==> src/rtl/fetch_unit.sv <==
// Instruction fetch: two-slot memory pipeline feeding a DEPTH-entry queue toward decode.
// Define FETCH_STALL_COUNT_EN to build the decode back-pressure counter on stall_count.
module fetch_unit #(
    parameter int DATA_W   = 16,
    parameter int ADDR_W   = 12,
    parameter int DEPTH    = 4,
    parameter int RESET_PC = 0
) (
    input  logic              clock,
    input  logic              reset,
    input  logic              exec,
    output logic [ADDR_W-1:0] ir_m_addr,
    output logic              ir_m_rw,
    input  logic [DATA_W-1:0] ir_m_q,
    input  logic              redirect,
    input  logic [ADDR_W-1:0] redirect_pc,
    output logic              out_valid,
    input  logic              out_ready,
    output logic [DATA_W-1:0] out_ir,
    output logic [ADDR_W-1:0] out_pc,
    output logic [15:0]       stall_count
);
    localparam int PTR_W = $clog2(DEPTH);
    localparam int CNT_W = PTR_W + 1;
    localparam logic [ADDR_W-1:0] PC0 = ADDR_W'(RESET_PC);

    typedef enum logic {IDLE, RUN} state_t;
    state_t state;

    logic [ADDR_W-1:0] fetch_pc;
    logic              vld_p0, vld_p1;
    logic [ADDR_W-1:0] pc_p0, pc_p1;

    logic [DATA_W-1:0] q_ir [DEPTH];
    logic [ADDR_W-1:0] q_pc [DEPTH];
    logic [PTR_W-1:0]  wr_ptr, rd_ptr;
    logic [CNT_W-1:0]  count;

    logic [CNT_W-1:0]  credit_used;
    logic              issue, push, pop;

    // Queued entries plus in-flight slots must stay within DEPTH, so a push never overflows.
    assign credit_used = count + CNT_W'(vld_p0) + CNT_W'(vld_p1);
    assign issue       = (state == RUN) && exec && (credit_used < CNT_W'(DEPTH));
    assign push        = vld_p1;
    assign pop         = out_valid && out_ready;
    assign out_valid   = (count != '0);
    assign out_ir      = q_ir[rd_ptr];
    assign out_pc      = q_pc[rd_ptr];
    assign ir_m_rw     = 1'b0;

    always_ff @(posedge clock) begin
        if (reset) begin
            state     <= IDLE;
            fetch_pc  <= PC0;
            ir_m_addr <= PC0;
            vld_p0    <= 1'b0;
            vld_p1    <= 1'b0;
            wr_ptr    <= '0;
            rd_ptr    <= '0;
            count     <= '0;
        end else begin
            state <= exec ? RUN : IDLE;
            if (redirect) begin
                vld_p0 <= exec;
                vld_p1 <= 1'b0;
                wr_ptr <= '0;
                rd_ptr <= '0;
                count  <= '0;
                if (exec) begin
                    ir_m_addr <= redirect_pc;
                    fetch_pc  <= redirect_pc + 1'b1;
                end else begin
                    fetch_pc  <= redirect_pc;
                end
            end else begin
                vld_p0 <= issue;
                vld_p1 <= vld_p0;
                if (issue) begin
                    ir_m_addr <= fetch_pc;
                    fetch_pc  <= fetch_pc + 1'b1;
                end
                if (push)
                    wr_ptr <= wr_ptr + 1'b1;
                if (pop)
                    rd_ptr <= rd_ptr + 1'b1;
                count <= count + CNT_W'(push) - CNT_W'(pop);
            end
        end
    end

    // p0: address issued to memory; p1: memory has latched it; push on the next edge.
    always_ff @(posedge clock) begin
        pc_p0 <= redirect ? redirect_pc : fetch_pc;
        pc_p1 <= pc_p0;
        if (push) begin
            q_ir[wr_ptr] <= ir_m_q;
            q_pc[wr_ptr] <= pc_p1;
        end
    end

`ifdef FETCH_STALL_COUNT_EN
    function automatic logic [15:0] sat_inc16(input logic [15:0] v);
        return (v == 16'hFFFF) ? v : v + 16'd1;
    endfunction

    always_ff @(posedge clock) begin
        if (reset)
            stall_count <= '0;
        else if (out_valid && !out_ready)
            stall_count <= sat_inc16(stall_count);
    end
`else
    assign stall_count = 16'h0000;
`endif

endmodule

==> config.mk <==
export PLATFORM = asap7
export DESIGN_NAME = fetch_unit
export DESIGN_NICKNAME = d
export VERILOG_FILES = /design/src/rtl/fetch_unit.sv
export SDC_FILE = /design/constraint.sdc
export NUM_CORES = 1
export LEC_CHECK = 0
export ABC_CLOCK_PERIOD_IN_PS = 274
export BUFFER_PORTS_ARGS = -buffer_cell BUFx2_ASAP7_75t_R
export CORE_MARGIN = 3
export CORE_UTILIZATION = 59
export CORNER = BC
export DETAILED_ROUTE_END_ITERATION = 8
export HOLD_SLACK_MARGIN = 3.0
export PLACE_DENSITY = 0.79
export SYNTH_ARGS = -nofsm -noshare
export SYNTH_HDL_FRONTEND = slang
export SYNTH_SLANG_ARGS = --single-unit
export TNS_END_PERCENT = 20
==> constraint.sdc <==
# times in ps, capacitances in fF
create_clock -name clock -period 274 [get_ports clock]
set_input_delay 13.7 -clock clock [delete_from_list [all_inputs] [get_ports clock]]
set_output_delay 13.7 -clock clock [all_outputs]
set_load 1 [all_outputs]
==> impl_metrics.json <==
{
  "syn_to_final_growth_pct": 17.7,
  "cts_buffers": 17,
  "vias_per_cell": 6.47,
  "ys.flop_type": "DFFHQNx1",
  "syn-cell-area_um2": 113,
  "dp.final_hpwl_um": 1450,
  "drc": 0,
  "initial_utilization_pct": 60.7,
  "maxCapViolations": 0,
  "io_buffers": 73,
  "fp.dieW_um": 19.9,
  "ys_seq_area_share_pct": 44.2,
  "synth.distinct_cells": 35,
  "clock_skew_ps": 4.88,
  "hold_buffers": 122,
  "cts_root_buf": "BUFx4",
  "rsz0062_at_grt": "false",
  "final_core_util_pct": 71.5,
  "run_status": "finished clean",
  "peakVddDrop_v": 0.00739,
  "crit_chain": "BUFx3, NAND2x1, OA211x2, AO21x1, BUFx2",
  "crit_family": "flip-flops",
  "postCtsSetupBuffers": 0,
  "cp-end-kind": "output port",
  "critPathLaunchType": "register",
  "grtUsageTotal_pct": 6.61,
  "synth-seq-cells": 172,
  "hp-class": "in2reg",
  "synth_top_area_cell": "DFFHQNx1",
  "crit_buf_inv": 2,
  "diodes": 0,
  "cp_slowest_cell": "DFFHQNx2",
  "avgSynthCellArea_um2": 0.128,
  "chipHeight_um": 19.9,
  "rows": 50,
  "final_layout_size_suffix_gt1_share_pct": 39.2,
  "slew_headroom_pct": 57.5,
  "clock-sinks": 172,
  "drtIter0Drc": 177,
  "synth.top_cell.area_share_pct": 44.2,
  "cp.required_ps": 260,
  "crit_fanout": 28,
  "crit_type": "reg2out",
  "fin_nets": 1099,
  "route.antenna.remaining_nets": 0,
  "grt-ovfl-total": 0,
  "grt_pass1_wl_um": 3450,
  "grt_pass1_vias": 7186,
  "grt_max_degree": 33,
  "clkTransAtPathRegs_ps": 13,
  "leakage_nw": 87.9,
  "cts_resized": 0,
  "maxSlewViolCount": 0,
  "globalplace.congestion": 0.539,
  "period_needed_ps": 263,
  "ios": 91,
  "p_per_area_nw_per_um2": 17800,
  "post_drt_wl_per_cell_um": 1.81,
  "fp.dieArea_um2": 394,
  "crit_path_max_incr_delay_ps": 63,
  "tightest_slew_ps": 136,
  "clk_latency_ps": 64,
  "fmax_mhz": 3800,
  "synthArstFlopShare_pct": 0,
  "synthTopCellsByArea": "DFFHQNx1, AO21x1, NAND2x1",
  "htree_levels": 4,
  "setup_viol": 0,
  "firstDrtPassIters": 4,
  "yosys_warnings": 1,
  "hold_viol": 0,
  "cts_tree": "done",
  "min_period_over_period_pct": 96.0,
  "tns_ps": 0,
  "synthCells": 889,
  "num_vias": 7626,
  "coreArea_um2": 187,
  "wl_um": 2140,
  "worstPathArrival_ps": 249,
  "clock_path_buffers": 2
}
==> flip-flops by register name, summed over array words and instances (netlist names), named ones only <==
signal / cells
q_ir: 64
count: 3
push: 1
pc_p1: 12
wr_ptr: 2
fetch_pc: 12
vld_p0: 1
state: 1
pc_p0: 12
rd_ptr: 2
ir_m_addr: 12
q_pc: 48
==> per-layer routing <==
layer | global-route usage, % | vias up | wire [um]
M7 | 0 | - | 0
M6 | 0 | 0 | 0
M5 | 1.62 | 0 | 57
M4 | 2.98 | 65 | 204
M3 | 13.2 | 332 | 1020
M2 | 14.2 | 4004 | 853
M1 | - | 3225 | -
==> path summary, 6_finish.rpt <==
path / slack, ps / endpoint / from / cells past startpoint
setup / recovery: 11 / out_ir[4] / register / 5
hold / removal: 5 / q_ir[3][5] / ir_m_q[5] / 5
setup reg to reg: 44 / ir_m_addr[9] / count[0] / 5
hold reg to reg: 25 / pc_p1[9] / pc_p0[9] / 1
==> cell usage in the layout, fill, tap and decap left out, types with 2 or more instances in the layout <==
cell type  instances
TIELOx1           17
AND3x1            15
OA21x2            34
BUFx12             2
AOI21x1           25
DFFHQNx1         171
AND4x1             4
AND5x1             3
INVx6              2
OR2x2              3
BUFx24             3
XNOR2x2           11
AO21x1           141
AOI211x1           3
AO32x1             2
AO31x2             2
OA211x2           46
NAND2x1           78
BUFx6f             2
INVx5              3
XOR2x2             7
BUFx2            197
AND2x2            71
OAI21x1            2
OR4x1              6
BUFx10            16
INVx1             97
INVx3              3
BUFx3             14
NAND3x1            2
OR3x1             10
NOR2x1            74
==> Yosys cell counts, types with 3 or more instances <==
master    instances
AND2x2           71
AND3x1           15
AND4x1            4
AND5x1            3
AO21x1          141
AOI211x1          3
AOI21x1          25
BUFx2            66
BUFx6f            4
DFFHQNx1        172
INVx1            97
NAND2x1          78
NOR2x1           74
OA211x2          46
OA21x2           34
OR2x2             3
OR3x1            10
OR4x1             6
XNOR2x2          11
XOR2x2            7
==> stage by stage <==
stage	hold WS (ps)	total power [W]	cells	area (um^2)	worst slack, ps
finish	5.39	0.00237	1178	133	10.8
global route	3.03	0.00242	1178	133	1.52
CTS	3.11	0.00238	1177	133	12.6
detailed placement	28.4	0.00141	1023	118	44.2
global placement	28.3	0.00141	1023	118	47.1
floorplan	17.2	0.00133	905	114	61.2
==> final cells by class <==
type	count	area, um^2
inverters	97	4.24
clock buffers	24	5.34
tie cells	17	0.744
fillers	983	53.2
repair buffers	212	15.8
multi-input cells	548	53.4
well taps	100	2.92
flip-flops and latches	172	50.2
clock inverters	8	0.758
==> report_power, final <==
part	internal (W)	switching [W]	total [W]
logic	0.000198	0.000143	0.000341
registers	0.00104	0.0000357	0.00108
clock network	0.000572	0.000380	0.000952
total	0.00181	0.000558	0.00237
==> tightest hold or removal path: cells and delay by family <==
kind,cells,cell delay (ps)
buf+inv,4,50
compound gates,1,15
==> cells by family (layout without fill, tap and decap cells) <==
family,Yosys count,count (layout),synth area share [%]
and+or+nand+nor,271,271,21.5
AOI/OAI and AO/OA,257,257,22.8
DFF,172,172,44.2
buffers and inverters,168,341,8.58
xor gates and xnor gates,18,18,2.55
adders and majority gates,2,2,0.296
other,1,17,0.0386
Note: power is estimated with default switching activity, not from simulation.
